File: src/rtl/gate_unit_pipe.sv
// -----------------------------------------------------------------------------
// gate_unit_pipe
//
// Registered bitwise gate unit with valid/ready handshakes on both sides.
// One of seven bitwise ops (NOT/AND/NAND/OR/NOR/XOR/XNOR) is applied to
// WIDTH-bit operands. The result and its status flags appear one cycle after
// the input transfer. In accumulate mode the second operand is an internal
// accumulator. Each legal op writes its result back into the accumulator.
//
// Parameters
//   WIDTH   operand/result width in bits (>= 1)
//   CNT_W   width of the accepted-transfer counter (wraps silently)
//
// Ports
//   clk        in   rising-edge clock
//   rst        in   synchronous active-high reset
//   in_valid   in   operands/op valid
//   in_ready   out  unit can accept (transfer on in_valid && in_ready)
//   op         in   0 NOT a, 1 AND, 2 NAND, 3 OR, 4 NOR, 5 XOR, 6 XNOR, 7 illegal
//   acc_mode   in   1: second operand is the accumulator instead of b
//   a, b       in   operands
//   out_valid  out  result registers hold an unconsumed result
//   out_ready  in   consumer accepts (transfer on out_valid && out_ready)
//   result     out  registered op result
//   zero       out  result == 0
//   parity     out  XOR-reduction of result
//   op_err     out  result came from an illegal op
//   op_count   out  number of accepted input transfers
// -----------------------------------------------------------------------------
module gate_unit_pipe #(
    parameter int WIDTH = 8,
    parameter int CNT_W = 16
) (
    input  logic             clk,
    input  logic             rst,
    input  logic             in_valid,
    output logic             in_ready,
    input  logic [2:0]       op,
    input  logic             acc_mode,
    input  logic [WIDTH-1:0] a,
    input  logic [WIDTH-1:0] b,
    output logic             out_valid,
    input  logic             out_ready,
    output logic [WIDTH-1:0] result,
    output logic             zero,
    output logic             parity,
    output logic             op_err,
    output logic [CNT_W-1:0] op_count
);

    localparam logic [2:0] OP_NOT  = 3'd0;
    localparam logic [2:0] OP_AND  = 3'd1;
    localparam logic [2:0] OP_NAND = 3'd2;
    localparam logic [2:0] OP_OR   = 3'd3;
    localparam logic [2:0] OP_NOR  = 3'd4;
    localparam logic [2:0] OP_XOR  = 3'd5;
    localparam logic [2:0] OP_XNOR = 3'd6;

    // Bitwise gate evaluation. NOT ignores the second operand. The illegal
    // code yields all zeros so the held result is well defined.
    function automatic logic [WIDTH-1:0] gate_eval(
        input logic [2:0]       f_op,
        input logic [WIDTH-1:0] f_x,
        input logic [WIDTH-1:0] f_y
    );
        logic [WIDTH-1:0] r;
        case (f_op)
            OP_NOT:  r = ~f_x;
            OP_AND:  r = f_x & f_y;
            OP_NAND: r = ~(f_x & f_y);
            OP_OR:   r = f_x | f_y;
            OP_NOR:  r = ~(f_x | f_y);
            OP_XOR:  r = f_x ^ f_y;
            OP_XNOR: r = ~(f_x ^ f_y);
            default: r = {WIDTH{1'b0}};
        endcase
        return r;
    endfunction

    // Even-parity bit of a result word.
    function automatic logic parity_of(input logic [WIDTH-1:0] f_v);
        return ^f_v;
    endfunction

    // Checks whether an op code names one of the seven gates.
    function automatic logic is_legal(input logic [2:0] f_op);
        logic r;
        case (f_op)
            OP_NOT, OP_AND, OP_NAND, OP_OR, OP_NOR, OP_XOR, OP_XNOR: r = 1'b1;
            default:                                                 r = 1'b0;
        endcase
        return r;
    endfunction

    // State registers and their next-state values
    logic             out_valid_q, out_valid_d;
    logic [WIDTH-1:0] result_q,    result_d;
    logic             zero_q,      zero_d;
    logic             parity_q,    parity_d;
    logic             op_err_q,    op_err_d;
    logic [CNT_W-1:0] op_count_q,  op_count_d;
    logic [WIDTH-1:0] acc_q,       acc_d;

    logic             accept_s;
    logic [WIDTH-1:0] opb_s;
    logic [WIDTH-1:0] calc_s;
    logic             legal_s;

    // The output slot frees up in the same cycle it is popped, so a new
    // operand can be taken every cycle under full throughput.
    assign in_ready = !out_valid_q || out_ready;
    assign accept_s = in_valid && in_ready;

    // Datapath: operand select and gate evaluation
    always_comb begin
        opb_s   = acc_mode ? acc_q : b;
        calc_s  = gate_eval(op, a, opb_s);
        legal_s = is_legal(op);
    end

    // Next-state logic. Registers load only on an accepted transfer, so inputs
    // presented without in_valid never reach any state.
    always_comb begin
        out_valid_d = out_valid_q;
        result_d    = result_q;
        zero_d      = zero_q;
        parity_d    = parity_q;
        op_err_d    = op_err_q;
        op_count_d  = op_count_q;
        acc_d       = acc_q;
        if (accept_s) begin
            out_valid_d = 1'b1;
            result_d    = calc_s;
            zero_d      = (calc_s == {WIDTH{1'b0}});
            parity_d    = parity_of(calc_s);
            op_err_d    = !legal_s;
            op_count_d  = op_count_q + {{(CNT_W-1){1'b0}}, 1'b1};
            if (legal_s) begin
                acc_d = calc_s;
            end else begin
                acc_d = acc_q;
            end
        end else if (out_valid_q && out_ready) begin
            // Popped with nothing arriving: the slot empties, data is held
            out_valid_d = 1'b0;
        end else begin
            out_valid_d = out_valid_q;
        end
    end

    // State register with synchronous reset that discards any in-flight result
    always_ff @(posedge clk) begin
        if (rst) begin
            out_valid_q <= 1'b0;
            result_q    <= {WIDTH{1'b0}};
            zero_q      <= 1'b1;
            parity_q    <= 1'b0;
            op_err_q    <= 1'b0;
            op_count_q  <= {CNT_W{1'b0}};
            acc_q       <= {WIDTH{1'b0}};
        end else begin
            out_valid_q <= out_valid_d;
            result_q    <= result_d;
            zero_q      <= zero_d;
            parity_q    <= parity_d;
            op_err_q    <= op_err_d;
            op_count_q  <= op_count_d;
            acc_q       <= acc_d;
        end
    end

    assign out_valid = out_valid_q;
    assign result    = result_q;
    assign zero      = zero_q;
    assign parity    = parity_q;
    assign op_err    = op_err_q;
    assign op_count  = op_count_q;

endmodule

File: config.mk
export PLATFORM = asap7
export DESIGN_NAME = gate_unit_pipe
export DESIGN_NICKNAME = d
export VERILOG_FILES = /design/src/rtl/gate_unit_pipe.sv
export SDC_FILE = /design/constraint.sdc
export NUM_CORES = 1
export LEC_CHECK = 0
export ABC_AREA = 1
export ABC_CLOCK_PERIOD_IN_PS = 630
export BUFFER_PORTS_ARGS = -buffer_cell BUFx2_ASAP7_75t_R
export CORE_ASPECT_RATIO = 1.25
export CORE_UTILIZATION = 58
export CORNER = WC
export CTS_CLUSTER_SIZE = 10
export DETAILED_ROUTE_END_ITERATION = 8
export PLACE_DENSITY = 0.84
export SLEW_MARGIN = 20
export SYNTH_ARGS = -nofsm -noshare
export SYNTH_HDL_FRONTEND = slang
export SYNTH_SLANG_ARGS = --single-unit
File: constraint.sdc
# times in ps, capacitances in fF
create_clock -name clk -period 630 [get_ports clk]
set_clock_uncertainty 20 [all_clocks]
set_input_delay 94.5 -clock clk [delete_from_list [all_inputs] [get_ports clk]]
set_output_delay 94.5 -clock clk [all_outputs]
set_load 2 [all_outputs]
File: asap7_excerpts/config.mk
# Excerpt of asap7/config.mk
# A value set with ?= is a default, which the design's own settings replace.
export DONT_USE_CELLS          = *x1p*_ASAP7* *xp*_ASAP7*
export DONT_USE_CELLS          += SDF* ICG*
export MIN_ROUTING_LAYER       ?= M2
export MIN_CLK_ROUTING_LAYER   ?= M4
export MAX_ROUTING_LAYER       ?= M7
File: asap7_excerpts/tech.lef
# Excerpt of asap7/lef/asap7_tech_1x_201209.lef
LAYER M1
  TYPE ROUTING ;
  DIRECTION VERTICAL ;
  PITCH 0.036 ;
  WIDTH 0.018 ;
END M1
LAYER M2
  TYPE ROUTING ;
  DIRECTION HORIZONTAL ;
  WIDTH 0.018 ;
  PITCH 0.045 0.036 ;
END M2
LAYER M3
  TYPE ROUTING ;
  DIRECTION VERTICAL ;
  PITCH 0.036 ;
  WIDTH 0.018 ;
END M3
LAYER M4
  TYPE ROUTING ;
  DIRECTION HORIZONTAL ;
  PITCH 0.048 ;
  WIDTH 0.024 ;
END M4
LAYER M5
  TYPE ROUTING ;
  DIRECTION VERTICAL ;
  PITCH 0.048 ;
  WIDTH 0.024 ;
END M5
LAYER M6
  TYPE ROUTING ;
  DIRECTION HORIZONTAL ;
  PITCH 0.064 ;
  WIDTH 0.032 ;
END M6
LAYER M7
  TYPE ROUTING ;
  DIRECTION VERTICAL ;
  PITCH 0.064 ;
  WIDTH 0.032 ;
  TYPE ROUTING ;
  DIRECTION VERTICAL ;
END M7
# Excerpt of asap7/lef/asap7sc7p5t_28_R_1x_220121a.lef
SITE asap7sc7p5t
  CLASS CORE ;
  SIZE 0.054 BY 0.270 ;
END asap7sc7p5t
File: asap7_excerpts/setRC.tcl
# Excerpt of asap7/setRC.tcl
# Resistance in kohm and capacitance in fF, per um of wire. Final timing uses extracted values instead.
set_layer_rc -layer M2 -resistance 4.62311E-02 -capacitance 1.84542E-01
set_layer_rc -layer M3 -resistance 3.63251E-02 -capacitance 1.53955E-01
set_layer_rc -layer M4 -resistance 2.03083E-02 -capacitance 1.89434E-01
set_layer_rc -layer M5 -resistance 1.93005E-02 -capacitance 1.71593E-01
set_layer_rc -layer M6 -resistance 1.18619E-02 -capacitance 1.76146E-01
set_layer_rc -layer M7 -resistance 1.25311E-02 -capacitance 1.47030E-01
set_wire_rc -signal -resistance 3.23151E-02 -capacitance 1.73323E-01
set_wire_rc -clock -resistance 5.13971E-02 -capacitance 1.44549E-01
File: asap7_excerpts/cells.lib
/* An excerpt, not the whole library; the values are those that the flow read. It holds, for a
   selection of cell families, the type with the most instances after synthesis of run 1. It also
   covers part of the worst setup path after layout of run 1. Some of that path's arcs have their
   delay table, in full. Further tables are examples, with their first few index points only. Units
   and nominal conditions, the same in each file, are given once. Other cells, attributes and tables
   are omitted. */
/* asap7/lib/NLDM/asap7sc7p5t_AO_RVT_SS_nldm_211120.lib.gz */
library (asap7sc7p5t_AO_RVT_SS_nldm_211120) {
  delay_model : table_lookup;
  capacitive_load_unit (1,ff);
  leakage_power_unit : "1pW";
  time_unit : "1ps";
  voltage_unit : "1V";
  nom_temperature : 100;
  nom_voltage : 0.63;
  operating_conditions (PVT_0P63V_100C) {
    process : 1;
    temperature : 100;
    voltage : 0.63;
  }
  power_lut_template (power_template_7x7_x1) {
    variable_1 : input_transition_time;
    variable_2 : total_output_net_capacitance;
  }
  cell (AOI21x1_ASAP7_75t_R) {
    area : 0.11664;
    leakage_power () {
      value : 1808.77;
    }
    pin (Y) {
      direction : output;
      function : "(!A1 * !B) + (!A2 * !B)";
      internal_power () {
        related_pin : "B";
        when : "(!A1 * !A2)";
        rise_power (power_template_7x7_x1) {
          index_1 ("5, 10");
          index_2 ("0.36, 0.72");
          values ( \
            "0.200652, 0.203109", \
            "0.197194, 0.198497" \
          );
        }
      }
    }
    pin (A1) {
      direction : input;
      capacitance : 1.02945;
      rise_capacitance : 1.02081;
      fall_capacitance : 1.02945;
    }
    pin (A2) {
      direction : input;
      capacitance : 0.885352;
      rise_capacitance : 0.885352;
      fall_capacitance : 0.883103;
    }
    pin (B) {
      direction : input;
      capacitance : 1.06635;
      rise_capacitance : 1.06635;
      fall_capacitance : 1.06424;
    }
  }
}
/* asap7/lib/NLDM/asap7sc7p5t_INVBUF_RVT_SS_nldm_220122.lib.gz */
library (asap7sc7p5t_INVBUF_RVT_SS_nldm_211120) {
  lu_table_template (delay_template_7x7_x1) {
    variable_1 : input_net_transition;
    variable_2 : total_output_net_capacitance;
  }
  cell (INVx1_ASAP7_75t_R) {
    area : 0.04374;
    leakage_power () {
      value : 707.158;
    }
    pin (Y) {
      direction : output;
      function : "!A";
    }
    pin (A) {
      direction : input;
      capacitance : 0.578766;
      rise_capacitance : 0.578766;
      fall_capacitance : 0.578112;
    }
  }
  cell (INVx2_ASAP7_75t_R) {
    area : 0.05832;
    pin (Y) {
      direction : output;
      function : "!A";
      timing () {
        related_pin : "A";
        timing_sense : negative_unate;
        timing_type : combinational;
        cell_rise (delay_template_7x7_x1) {
          index_1 ("5, 10, 20, 40, 80, 160, 320");
          index_2 ("1.44, 2.88, 5.76, 11.52, 23.04, 46.08, 92.16");
          values ( \
            "9.24584, 13.9292, 23.2217, 41.7422, 78.5059, 152.194, 299.513", \
            "10.9434, 15.7006, 24.985, 43.476, 80.2601, 153.899, 301.223", \
            "14.43, 19.3887, 28.6687, 47.0249, 83.9176, 157.628, 304.745", \
            "19.1038, 26.0429, 36.1645, 54.5015, 91.3986, 164.954, 312.827", \
            "25.2373, 34.8508, 49.1032, 69.9361, 106.631, 179.957, 326.987", \
            "33.0349, 46.119, 65.9546, 95.3076, 137.415, 210.504, 357.275", \
            "42.7588, 60.8245, 88.3944, 128.872, 187.182, 271.311, 419" \
          );
        }
      }
    }
    pin (A) {
      direction : input;
      capacitance : 1.10936;
      rise_capacitance : 1.10936;
      fall_capacitance : 1.10765;
    }
  }
}
/* asap7/lib/NLDM/asap7sc7p5t_OA_RVT_SS_nldm_211120.lib.gz */
library (asap7sc7p5t_OA_RVT_SS_nldm_211120) {
  power_lut_template (power_template_7x7_x1) {
    variable_1 : input_transition_time;
    variable_2 : total_output_net_capacitance;
  }
  cell (OAI21x1_ASAP7_75t_R) {
    area : 0.11664;
    leakage_power () {
      value : 1909.21;
    }
    pin (Y) {
      direction : output;
      function : "(!A1 * !A2) + (!B)";
      internal_power () {
        related_pin : "B";
        when : "(!A1 * A2)";
        rise_power (power_template_7x7_x1) {
          index_1 ("5, 10, 20");
          index_2 ("0.72, 1.44, 2.88");
          values ( \
            "0.260313, 0.26357, 0.266428", \
            "0.255686, 0.258936, 0.263544", \
            "0.249446, 0.253824, 0.256895" \
          );
        }
      }
    }
    pin (A1) {
      direction : input;
      capacitance : 1.02824;
      rise_capacitance : 1.02824;
      fall_capacitance : 1.01848;
    }
    pin (A2) {
      direction : input;
      capacitance : 0.874367;
      rise_capacitance : 0.874367;
      fall_capacitance : 0.872499;
    }
    pin (B) {
      direction : input;
      capacitance : 1.16756;
      rise_capacitance : 1.16664;
      fall_capacitance : 1.16756;
    }
  }
}
/* asap7/lib/NLDM/asap7sc7p5t_SIMPLE_RVT_SS_nldm_211120.lib.gz */
library (asap7sc7p5t_SIMPLE_RVT_SS_nldm_211120) {
  lu_table_template (delay_template_7x7_x1) {
    variable_1 : input_net_transition;
    variable_2 : total_output_net_capacitance;
  }
  cell (NAND2x1_ASAP7_75t_R) {
    area : 0.08748;
    leakage_power () {
      value : 1019.9;
    }
    pin (Y) {
      direction : output;
      function : "(!A) + (!B)";
    }
    pin (A) {
      direction : input;
      capacitance : 0.924899;
      rise_capacitance : 0.924899;
      fall_capacitance : 0.89242;
    }
    pin (B) {
      direction : input;
      capacitance : 0.924444;
      rise_capacitance : 0.924352;
      fall_capacitance : 0.924444;
    }
  }
  cell (NAND3x1_ASAP7_75t_R) {
    area : 0.16038;
    pin (Y) {
      direction : output;
      function : "(!A) + (!B) + (!C)";
      timing () {
        related_pin : "C";
        timing_sense : negative_unate;
        timing_type : combinational;
        cell_rise (delay_template_7x7_x1) {
          index_1 ("5, 10, 20, 40, 80, 160, 320");
          index_2 ("0.72, 1.44, 2.88, 5.76, 11.52, 23.04, 46.08");
          values ( \
            "20.6002, 25.4855, 35.0148, 53.7367, 90.8322, 164.727, 312.306", \
            "22.3286, 27.2082, 36.7622, 55.5866, 92.689, 166.535, 314.151", \
            "25.7117, 30.7018, 40.155, 58.9851, 96.0636, 169.894, 317.38", \
            "33.1053, 38.0944, 47.6489, 66.283, 103.368, 177.393, 324.697", \
            "45.269, 51.6593, 62.7538, 81.597, 118.848, 191.951, 339.475", \
            "62.1968, 71.0444, 86.0838, 110.443, 149.049, 222.959, 369.684", \
            "87.4786, 99.1038, 119.175, 151.965, 203.76, 284.816, 431.469" \
          );
        }
      }
    }
    pin (A) {
      direction : input;
      capacitance : 1.2053;
      rise_capacitance : 1.2042;
      fall_capacitance : 1.2053;
    }
    pin (B) {
      direction : input;
      capacitance : 1.17111;
      rise_capacitance : 1.17111;
      fall_capacitance : 1.12726;
    }
    pin (C) {
      direction : input;
      capacitance : 1.11928;
      rise_capacitance : 1.11928;
      fall_capacitance : 1.06684;
    }
  }
  cell (NOR2x1_ASAP7_75t_R) {
    area : 0.08748;
    leakage_power () {
      value : 1352.53;
    }
    pin (Y) {
      direction : output;
      function : "(!A * !B)";
      timing () {
        related_pin : "B";
        timing_sense : negative_unate;
        timing_type : combinational;
        cell_rise (delay_template_7x7_x1) {
          index_1 ("5, 10, 20, 40, 80, 160, 320");
          index_2 ("0.72, 1.44, 2.88, 5.76, 11.52, 23.04, 46.08");
          values ( \
            "12.1889, 16.9342, 26.1668, 44.5129, 81.1016, 154.208, 300.317", \
            "13.4956, 18.2622, 27.5688, 45.9378, 82.7083, 155.675, 301.895", \
            "16.5138, 21.2471, 30.6211, 48.9933, 85.4895, 158.619, 304.702", \
            "20.4932, 26.8619, 36.9603, 55.316, 91.9271, 164.929, 310.919", \
            "25.4163, 33.7926, 47.462, 68.3238, 104.858, 177.894, 323.032", \
            "30.898, 42.3245, 60.5409, 88.2329, 130.883, 203.894, 349.498", \
            "36.5327, 51.5052, 75.9461, 112.316, 169.817, 256.109, 400.973" \
          );
        }
      }
    }
    pin (A) {
      direction : input;
      capacitance : 0.940205;
      rise_capacitance : 0.913092;
      fall_capacitance : 0.940205;
    }
    pin (B) {
      direction : input;
      capacitance : 0.955654;
      rise_capacitance : 0.955654;
      fall_capacitance : 0.953931;
    }
  }
}
After elaboration in Yosys (flattened, before gate mapping):

Cells that the tools add are included.
Widths: inputs -> output; s select.

* output and inout bits: 29
* bits in registers: 36
* word-level logic and storage cells: 37

* $add $sub $neg: 1
* bitwise logic cells: 7
* reduce and logical (&&, ||, !) cells: 11
* eq/ne operators: 6
* mux-type cells: 5

Operator list (count)
* $pmux 8 s7: 1
* $not 8->8: 4
* $add 16x1->16 const B: 1
* $eq 3x3->1 const B: 3
* $and 8x8->8: 1
* $logic_not 8->1: 1
* $mux 8: 1
* $or 8x8->8: 1
* $reduce_xor 8->1: 1
* $xor 8x8->8: 1
* $reduce_or 7->1: 1
* $eq 3x2->1 const B: 2
* $eq 3x1->1 const B: 1
* $logic_not 3->1: 1
* $mux 1: 3
* $logic_and 1x1->1: 2
* $logic_not 1->1: 2
* $reduce_and 2->1: 1
* $reduce_bool 2->1: 1
* $logic_or 1x1->1: 1

Longest topological paths before layout:

Gate-level depths: netlist of run 1.

* depth in word-level cells: 5
* gate-level depth with buffers: 13

Least setup slack after synthesis of run 1:

No wires, ideal clock.

* path type: input -> register
* start point: in op[1]
* end point: reg parity_q (netlist: parity)
* cell stages on the path: 11
* path slack: 141.5 ps
* arrival time: 438.5 ps
* library setup time: 30.0 ps
* cells stage by stage: BUFx12f NOR2x2 NAND2x2 OAI21x1 NOR2x1 NAND3x2 XOR2x2 XOR2x1 INVx2 NAND2x2 AOI21x1

* longest elaborated chain between the ends: 3

Ends and longest elaborated chain
* start, declared: line 38 `input logic [2:0] op,`
* $eq 3x3->1, or another cell as far along: line 67 `case (f_op)`
* $pmux 8 s7 *: line 67
* $reduce_xor 8->1 *: line 82 `return ^f_v;`
* end signal, assigned: line 165 `parity_q <= parity_d;`
* end, declared: line 99 `logic parity_q, parity_d;`

Every way passes the cells marked *; elsewhere a longest branch is shown, timed or not.
A chain may end at the register's enable or synchronous reset.

Worst setup path in the final report of run 1:

* start point: in acc_mode
* end point: reg parity_q (netlist: parity)

* longest elaborated chain between the ends: 5

Ends and longest elaborated chain
* start, declared: line 39 `input logic acc_mode,`
* $mux 8 *: line 116 `opb_s = acc_mode ? acc_q : b;`
* $xor 8x8->8, or another cell as far along: line 73, 74
* $not 8->8 (on tied branches): line 74, 70, 72
* $pmux 8 s7 *: line 67
* $reduce_xor 8->1 *: line 82

Marked as above.

Use of the excerpt's cells after synthesis of run 1:

Cells by type
* INVx1: count 64, total area 2.799 sq um
* OAI21x1: count 44, total area 5.132 sq um
* NOR2x1: count 43, total area 3.762 sq um
* NAND2x1: count 39, total area 3.412 sq um
* AOI21x1: count 37, total area 4.316 sq um
* NAND3x1: count 12, total area 1.925 sq um
* INVx2: count 6, total area 0.350 sq um
* types not in the excerpt (23): count 166, total area 25.923 sq um
* total: count 411, total area 47.618 sq um

Slew, load and delay along the final worst setup path of run 1:

Loads are pin plus wire capacitance. Wire resistance can move a delay away from a plain table lookup.

* path type: input -> register
* arrival at the input port: 94.5 ps

Arc by arc
* BUFx2: pins A to Y, edges rise to rise, wire delay to the input 0.0 ps, input transition 0.1 ps, load 4.81 fF, cell delay 34.3 ps
* BUFx6f: pins A to Y, edges rise to rise, wire delay to the input 0.3 ps, input transition 41.2 ps, load 36.63 fF, cell delay 66.4 ps
* NOR2x1: pins A to Y, edges rise to fall, wire delay to the input 10.5 ps, input transition 105.6 ps, load 1.70 fF, cell delay 45.8 ps
* INVx1: pins A to Y, edges fall to rise, wire delay to the input 0.0 ps, input transition 45.3 ps, load 1.89 fF, cell delay 31.3 ps
* AOI21x1: pins A2 to Y, edges rise to fall, wire delay to the input 0.1 ps, input transition 38.7 ps, load 2.12 fF, cell delay 25.5 ps
* NOR2x1: pins B to Y, edges fall to rise, wire delay to the input 0.1 ps, input transition 38.3 ps, load 0.99 fF, cell delay 22.4 ps
* NOR2x1: pins A to Y, edges rise to fall, wire delay to the input 0.1 ps, input transition 28.7 ps, load 1.08 fF, cell delay 22.2 ps
* NAND3x1: pins C to Y, edges fall to rise, wire delay to the input 0.0 ps, input transition 21.8 ps, load 3.35 fF, cell delay 43.8 ps
* XOR2x1: pins B to Y, edges rise to rise, wire delay to the input 0.3 ps, input transition 66.6 ps, load 1.00 fF, cell delay 43.6 ps
* XOR2x2: pins B to Y, edges rise to fall, wire delay to the input 0.1 ps, input transition 30.9 ps, load 2.56 fF, cell delay 49.0 ps
* INVx2: pins A to Y, edges fall to rise, wire delay to the input 0.4 ps, input transition 24.8 ps, load 2.03 fF, cell delay 17.7 ps
* NAND2x2: pins B to Y, edges rise to fall, wire delay to the input 0.2 ps, input transition 21.2 ps, load 1.08 fF, cell delay 13.1 ps
* AOI21x1: pins A1 to Y, edges fall to rise, wire delay to the input 0.1 ps, input transition 12.8 ps, load 0.63 fF, cell delay 15.8 ps

* arrival time: 537.6 ps
* data required time: 664.7 ps
* path slack: 127.1 ps

==> results of run 1 <==
-- kinds of logic after synthesis --
kind of cell / synth area share [%]
buf+inv: 11.3
xor+xnor: 3.46
flops: 22.0
compound gates: 30.0
simple gates: 33.2
-- layer usage --
layer | part of all wire, % | wire, µm
M7 | 0 | 0
M6 | 0 | 0
M5 | 3.2 | 27
M4 | 7.5 | 63
M3 | 54 | 458
M2 | 35 | 293
-- flip-flops by register name, summed over array words and instances (netlist names) --
name / flops
acc_q: 8
op_count: 16
op_err: 1
out_valid: 1
parity: 1
result: 8
zero: 1
-- final timing paths --
path | end | cells past startpoint
worst max-delay path | parity$_SDFFE_PP0P_ | 13
worst min-delay path | out_valid$_SDFFE_PP0P_ | 2
worst max register to register | op_count[7]$_SDFFE_PP0P_ | 10
worst min register to register | op_count[8]$_SDFFE_PP0P_ | 1
-- layout make-up --
type / instances / area (µm²) / share of cell area (%)
sequential: 36 / 10.5 / 19.9
clock buffer: 8 / 0.627 / 1.19
tap: 74 / 2.16 / 4.10
multi-input combinational: 287 / 31.7 / 60.3
timing repair buffer: 59 / 4.42 / 8.39
inverter: 71 / 3.22 / 6.12
-- cell usage in the layout (no fill, tap or decap), types with 3 or more instances in the layout --
cell type	netlist	layout
XOR2x1	3	3
NOR2x1	43	43
OR4x1	4	4
XOR2x2	7	7
OAI21x1	44	44
AOI21x1	37	37
INVx2	6	6
NAND3x1	12	12
NAND3x2	4	4
INVx1	64	64
BUFx2	9	62
AND2x2	12	12
DFFHQNx1	36	36
NAND2x1	39	39
NAND2x2	14	14
AND3x1	12	12
BUFx3	1	3
OA21x2	39	39
AO21x1	7	7
-- critical path: stages --
cell and delay, ps:
BUFx2 34, BUFx6f 66, NOR2x1 46, INVx1 31, AOI21x1 26, NOR2x1 22, NOR2x1 22, NAND3x1 44
XOR2x1 44, XOR2x2 49, INVx2 18, NAND2x2 13, AOI21x1 16
-- power by group through the flow --
stage | clock (µW) | combinational, µW | sequential (µW)
6_report | 27.7 | 60.9 | 59.4
5_1_grt | 29.6 | 64.2 | 59.6
4_1_cts | 27.7 | 61.0 | 59.4
3_5_place_dp | 0 | 61.0 | 61.5
3_3_place_gp | 0 | 59.9 | 61.5
2_1_floorplan | 0 | 53.2 | 61.3
-- metrics by stage --
| step | utilization (%) | total power [µW] | setup WS (ps) | hold slack (ps) | instance area (µm²) |
|---|---|---|---|---|---|
| floorplan | - | 114 | 142 | 68.2 | 47.6 |
| global placement | 64.4 | 121 | 54.4 | 72.5 | 51.8 |
| detailed placement | 64.4 | 122 | 41.8 | 73.2 | 51.8 |
| CTS | 65.2 | 148 | 128 | 25.7 | 52.4 |
| global route | 65.5 | 153 | 112 | 19.8 | 52.6 |
| finish | 65.5 | 148 | 127 | 26.8 | 52.6 |
==> metrics, run 1 <==
FILL cells 446; origin of the critical flop-to-flop path out_valid$_SDFFE_PP0P_; total gr overflow 0; Post-Place Cells approximately 520; Psw 54.8 µW; Finished Layout Cells 535; # DRC 0; Global Route M3 Usage 20.1%; max-slew violations 0; port buffer count 52; Most used DFF post-synth DFFHQNx1; Final Critical Period 503 ps; largest cells by area after synthesis DFFHQNx1 (22%), OAI21x1 (11%), AOI21x1 (9.1%), OA21x2 (8.4%), NOR2x1 (7.9%); Slew @ Worst Pin 148 ps; worst vdd ir between 0.8 and 0.9 mV; pwr dens between 2000 and 3000 mW/mm²; n_diodes 0; top cells by count, synth INVx1 (64), OAI21x1 (44), NOR2x1 (43); final worst path period share 79.8%; Starting Density 59.2%; status finished clean; DR iter-0 viols 24; HP Start in_valid; postcts setup bufs 0; TritonCTS clock tree done; FF+latch count, synth 36; largest net degree at the start of global routing 26; busiest grt layer M3; Final setup violation count 0; clock-pin slew on the worst setup and hold paths between 50 and 60 ps; worst skew pair latency 78 ps; f_max 1.99 GHz; layout cell share with drive strength beyond 1 about 34%; Reg2Reg Setup Slack 136 ps; DIE AREA 123 µm²; io pins 53; min-delay worst type input port to flip-flop; Root Buffer BUFx2; gpl congestion 0.538; GR M2 Demand/Resource 17.9%; crit end category flip-flop; Die W 10.1 µm; via count of the routed design 3,388; Area Overhead vs Synth 10.6%; Crit. Startpoint acc_mode; synthesized area per cell between 0.1 and 0.15 µm²; core footprint 80.4 µm²; routed len/inst 1.57 µm; M4 Usage GRT 2.09%; CP startpoint kind input port; TNS Setup 0 ps; Clock Path Buffers 2; Comb power frac 41.1%; cell internal pwr 92.6 µW; RSZ-0062 raised after global routing no; Layout Nets 484; drt pass-1 iters 4; asr flop ratio synth 0%; crit path max fanout 25; total track usage 8.90%; part of the power in registers about two fifths; H-tree depth 2; Leakage 0.587 µW; switch share 37.0%; hpwl dp 702 µm; most frequent cell after synthesis INVx1; wire length of the first global-routing pass ~1.4 mm; # rows 37; vias in the first global route 3,341; Sink Count 36; post-synthesis cell count 411; post-CTS sizing 0; register area share after synthesis 22.0%; critical path required time 665 ps; Max-Cap Viols 0; cell taking the most area after synthesis DFFHQNx1; Yosys cell types 30; Setup CP Type input port to flip-flop; Clock power frac between 10% and 20%; Syn. warnings 1; DIE HEIGHT 12.1 µm; net count after synthesis 435; CP arrival 538 ps; Num CTS Buffers 5; post-route ant nets 0; Routed WL 841 µm; hold_buf cts 0; post-synth top area share between 20 and 25%; Hold Vio Cnt, Final 0; Slew HR 53.8%; Cell Area, Synth approximately 48 µm²; Via density ~6.3
Power figures use the tool's default switching activity.
==> inputs of run 2 (changes only) <==
- ABC_CLOCK_PERIOD_IN_PS: 630 -> 440
- CORE_UTILIZATION: 58 -> 53
- PLACE_DENSITY: 0.84 -> 0.81
- clock period: 630 -> 440 ps (I/O delays scaled with it)
==> run 2 against run 1 <==
The run now ends with setup timing unresolved; flip-flop and latch count is the same; sequential share of layout area shrank 2.5 points; via count grew 11%; first-iteration DRC count grew to 2.8 times the previous value; core utilization grew 4.0 points; critical path depth shrank 1; critical path type is now flip-flop to flip-flop; count of clock-buffer cells in the layout shrank 1; final cell count grew 14%; die area grew 7.7%; highest routed layer unchanged; register-to-register slack lost 150 ps; routed wire length grew 13%; non-clock buffer count grew 75.
==> metrics, run 2 (synthesized netlist as in run 1, its figures left out) <==
status finished with violations; failing checks setup timing; Post-DP Area 58.3 µm²; Worst Slack Setup Final -11.6 ps; Final setup violation count 1; Comb power frac 41.3%; # DRC 0; min-delay worst type input port to flip-flop; DIE HEIGHT about 13 µm; crit path max fanout 3; Setup CP Type flip-flop to flip-flop; Sink Count 36; CP startpoint kind flip-flop; CP arrival 490 ps; Max-Cap Viols 0; drt pass-1 iters 4; pre-CTS setup slack -70.0 ps; post-route ant nets 0; wire length of the first global-routing pass 1.62 mm; most frequent cells in the layout BUFx2 (113), INVx1 (57), OAI21x1 (44); Leakage 0.729 µW; GR M2 Demand/Resource ~18%; Sequential cell area 10.5 µm²; Via density 6.14; worst vdd ir 2.10 mV; Die W approximately 10 µm; RSZ-0062 raised after global routing yes; worst skew pair latency 83 ps; n_diodes 0; FILL cells 460; worst r2r dst parity$_SDFFE_PP0P_; critical path required time 479 ps; clock-pin slew on the worst setup and hold paths 62 ps; CP Cell Sequence BUFx3 -> NAND2x2 -> INVx1 -> OAI21x1 -> OAI21x1 -> NOR2x1 -> NAND3x1 -> XOR2x1 -> XOR2x2 -> INVx2 -> NAND2x2 -> AOI21x1; max FFs per register 16; part of the power in registers approximately a third; total gr overflow 0; switch share 34.4%; final worst path period share 103%; Clock power frac between 20% and 30%; port buffer count 52; largest net degree at the start of global routing 17; io pins 53; Tot Pwr 250 µW; Root Buffer BUFx2; busiest grt layer M3; hold slack 13.6 ps; layout cell share with drive strength beyond 1 45.0%; H-tree depth 2; Reg2Reg Setup Slack -12 ps; Slew HR 65.9%; Multi-input gate area ~32 µm²; Crit. Startpoint acc_q[2]$_SDFFE_PP0P_; via count of the routed design 3,756; routed len/inst 1.55 µm; total track usage 9.14%; Starting Density 55.1%; Final Critical Period 452 ps; Hold Vio Cnt, Final 0; Slowest-stage cell, CP DFFHQNx1; fin area 60.0 µm²; TNS Setup -11.6 ps; CP max stage delay 101 ps; commonest non-fill, non-tap cell in the layout BUFx2; Routed WL 948 µm; pwr dens approximately 4200 mW/mm²; R2R depth 12; origin of the critical flop-to-flop path acc_q[2]$_SDFFE_PP0P_; DIE AREA 132 µm²; DR iter-0 viols 66; M4 Usage GRT 2.44%; # rows 38; Psw about 86 µW; Clock Path Buffers 2; Slew @ Worst Pin ~110 ps; Layout Nets around 560; gpl congestion 0.604; TritonCTS clock tree done; CP endpoint parity$_SDFFE_PP0P_; Num CTS Buffers 5; hpwl dp 791 µm; Global Route M3 Usage around a fifth; core footprint slightly below 90 µm²; Area Overhead vs Synth 26.1%; f_max 2.21 GHz; crit end category flip-flop; max-slew violations 0; vias in the first global route 3,749; cell internal pwr 163 µW
[run 2: layer usage]
metal  wire, µm  up-vias  share of wire [%]
M1            -     1564                  -
M2          329     2000                 35
M3          517      164                 55
M4           77       28                8.1
M5           22        0                2.3
M6            0        0                  0
M7            0        -                  0
[run 2: worst min path at each step]
| stage | startpoint | to | slack (ps) | cells after the start |
|---|---|---|---|---|
| after floorplan | in_valid | out_valid$_SDFFE_PP0P_ | 63 | 1 |
| after global placement | op_count[8]$_SDFFE_PP0P_ | op_count[8]$_SDFFE_PP0P_ | 72 | 1 |
| after detailed placement | op_count[8]$_SDFFE_PP0P_ | op_count[8]$_SDFFE_PP0P_ | 73 | 1 |
| after CTS | rst | op_count[10]$_SDFFE_PP0P_ | 13 | 3 |
| after global routing | rst | op_count[10]$_SDFFE_PP0P_ | 11 | 3 |
| final | rst | op_count[10]$_SDFFE_PP0P_ | 14 | 3 |
[run 2: critical path: cells and delay by family, from the launching register on]
kind            cells  cell delay, ps
flops               1             101
buf+inv             3              75
xor+xnor            2              92
compound gates      3              55
simple gates        4              81
[run 2: area by class of cell]
cell class                 count  area share, %
multi-input combinational    287           53.6
clock buffer                   7           1.68
timing repair buffer         134           17.9
sequential                    36           17.5
inverter                      71           5.54
clock inverter                 1          0.121
tap                           76           3.69
[run 2: power by group through the flow]
stage / clock network (µW) / logic, µW / registers [µW]
floorplan: 0 / 76.9 / 87.7
global placement: 0 / 101 / 87.1
detailed placement: 0 / 102 / 87.2
CTS: 62.6 / 103 / 84.3
global route: 65.0 / 108 / 84.6
finish: 62.4 / 103 / 84.2
[run 2: per-stage QoR]
| step | util, % | instances |
|---|---|---|
| finish | 69.5 | 612 |
| global route | 69.5 | 612 |
| CTS | 69.1 | 610 |
| detailed placement | 67.5 | 600 |
| global placement | 67.5 | 600 |
| floorplan | - | 411 |
[run 2: repair_timing]
action | 4_1_cts | 5_1_grt
resized for setup | 8 | 4
pin swaps | 10 | 4
hold buffers | 2 | 0
endpoints found under the hold margin | 3 | 0
setup endpoints to repair | 1 | 4
cloned | 0 | 0
setup buffers | 0 | 2
==> inputs of run 3 (changes only) <==
- PLACE_DENSITY: 0.81 -> 0.88
==> run 3 against run 2 <==
The run still ends with setup timing unresolved; sequential share of layout area is essentially flat; worst hold slack better by 4.0 ps; count of clock-buffer cells in the layout is the same; combinational power barely moved; power decreased by 9.1%; register-to-register slack better by 7 ps; die area unchanged; clock power decreased by 37%; critical path type unchanged; highest routed layer unchanged.
==> metrics, run 3 (synthesized netlist as in run 1, its figures left out) <==
Setup CP Type flip-flop to flip-flop; Slew @ Worst Pin around 110 ps; total gr overflow 0; Slowest-stage cell, CP DFFHQNx1; status finished with violations; worst vdd ir roughly 1.5 mV; Post-Place Cells a little over 600; worst skew pair latency 77 ps; min-delay worst type input port to flip-flop; clock-pin slew on the worst setup and hold paths 49 ps; # DRC 0; hpwl dp 811 µm; Area Overhead vs Synth 26.0%; M2 WL 311 µm; H-tree depth 2; top layer in use M5; Worst Slack Setup Final -5.00 ps; DR iter-0 viols just under 50; Final setup violation count 1; io pins 53; worst r2r dst parity$_SDFFE_PP0P_; max FFs per register 16; vias in the first global route 3,813; Sink Count 36; Hold Vio Cnt, Final 0; crit end category flip-flop; layout cell share with drive strength beyond 1 45.2%; Finished Layout Cells 620; routed len/inst 1.54 µm; port buffer count 52; CP max stage delay 98 ps; Clock Path Buffers 2; wire length of the first global-routing pass between 1.5 and 2 mm; Routed WL approximately 960 µm; Tot Pwr 227 µW; post-route ant nets 0; Max-Cap Viols 0; core footprint 86.4 µm²; f_max 2.25 GHz; CP startpoint kind flip-flop; commonest non-fill, non-tap cell in the layout BUFx2; Final Critical Period 445 ps; Root Buffer BUFx2; largest net degree at the start of global routing 22; part of the power in registers 37.0%; CP arrival 481 ps; n_diodes 0; TritonCTS clock tree done; HP Start out_ready; drt pass-1 iters 4; max-slew violations 0; DIE HEIGHT approximately 13 µm; Layout Nets 568; Psw 82.3 µW; failing checks setup timing; Clock power frac around 17%; Starting Density 55.1%; cell internal pwr 144 µW; # rows 38; hold path depth 3; R2R depth 12; Die W 10.5 µm; Reg2Reg Setup Slack -5 ps; total track usage 9.14%; via count of the routed design 3,775; Detail Route M3 WL between 500 and 600 µm; Hold Path End out_valid$_SDFFE_PP0P_; critical path required time 476 ps; Leakage 0.719 µW; CP Cell Sequence INVx2 -> NAND2x2 -> BUFx3 -> AOI21x1 -> OAI21x1 -> NAND2x1 -> NAND3x1 -> XOR2x1 -> XOR2x2 -> INVx2 -> NAND2x2 -> AOI21x1; Num CTS Buffers 5; pwr dens 3790 mW/mm²; crit path max fanout 2; final worst path period share 101%; Comb power frac 45.8%; DIE AREA 132 µm²; switch share 36.2%; origin of the critical flop-to-flop path acc_q[0]$_SDFFE_PP0P_; gpl congestion 0.593; M4 wire len 83 µm; most frequent cells in the layout BUFx2 (121), INVx1 (60), OAI21x1 (44); pre-CTS setup slack -78.1 ps; Via density about 6; Slew HR between 60 and 70%; RSZ-0062 raised after global routing yes
-- run 3: cell type report --
cell class / count / area [µm²]
Multi-Input combinational cell: 287 / 32.2
Fill cell: 454 / 26.4
Timing Repair Buffer: 143 / 11.2
Sequential cell: 36 / 10.5
Inverter: 71 / 3.28
Tap cell: 76 / 2.22
Clock buffer: 7 / 0.598
-- run 3: how the worst max path moves through the flow --
stage          depth (start not counted)                   to                  start  slack (ps)
6_report                              12  parity$_SDFFE_PP0P_  acc_q[0]$_SDFFE_PP0P_          -5
4_1_cts                               12  parity$_SDFFE_PP0P_  acc_q[0]$_SDFFE_PP0P_          -5
5_1_grt                               11  parity$_SDFFE_PP0P_  acc_q[1]$_SDFFE_PP0P_         -21
2_1_floorplan                         12  parity$_SDFFE_PP0P_                  op[0]          -8
3_5_place_dp                          12  parity$_SDFFE_PP0P_               acc_mode         -78
3_3_place_gp                          12  parity$_SDFFE_PP0P_               acc_mode         -68
-- run 3: worst max-delay path, delay by kind of cell (launching register included) --
| family | cells | cell delay (ps) |
|---|---|---|
| AOI/OAI and AO/OA | 3 | 50 |
| xor gates and xnor gates | 2 | 90 |
| and+or+nand+nor | 4 | 92 |
| buffers and inverters | 3 | 71 |
| DFF | 1 | 98 |
-- run 3: power groups by stage --
stage	Clock, µW	Combinational [µW]	Sequential [µW]
finish	39.3	104	84.0
CTS	39.8	104	84.0
floorplan	0	76.9	87.7
global placement	0	101	87.1
detailed placement	0	103	87.2
global route	42.0	109	84.2
-- run 3: repair_timing --
item / in CTS / in global routing
hold endpoints to repair: 3 / 0
setup buffers: 1 / 3
gates resized for setup: 3 / 5
hold buffers: 2 / 0
pin swaps: 6 / 6
setup endpoints to repair: 2 / 4
-- run 3: routing by layer --
layer,vias up,global-route usage (%)
M1,1581,-
M2,1991,17.8
M3,168,21.3
M4,35,2.48
M5,0,2.16
M6,0,0
M7,-,0
-- run 3: through the flow --
step / hold WS, ps / util [%] / cell area [µm²] / setup TNS (ps)
2_1_floorplan: 63.3 / - / 48.1 / -14.3
3_3_place_gp: 71.8 / 67.9 / 58.7 / -192
3_5_place_dp: 73.0 / 67.9 / 58.7 / -295
4_1_cts: 19.2 / 68.9 / 59.6 / -6.43
5_1_grt: 12.7 / 69.4 / 60.0 / -54.4
6_report: 17.6 / 69.4 / 60.0 / -5.00
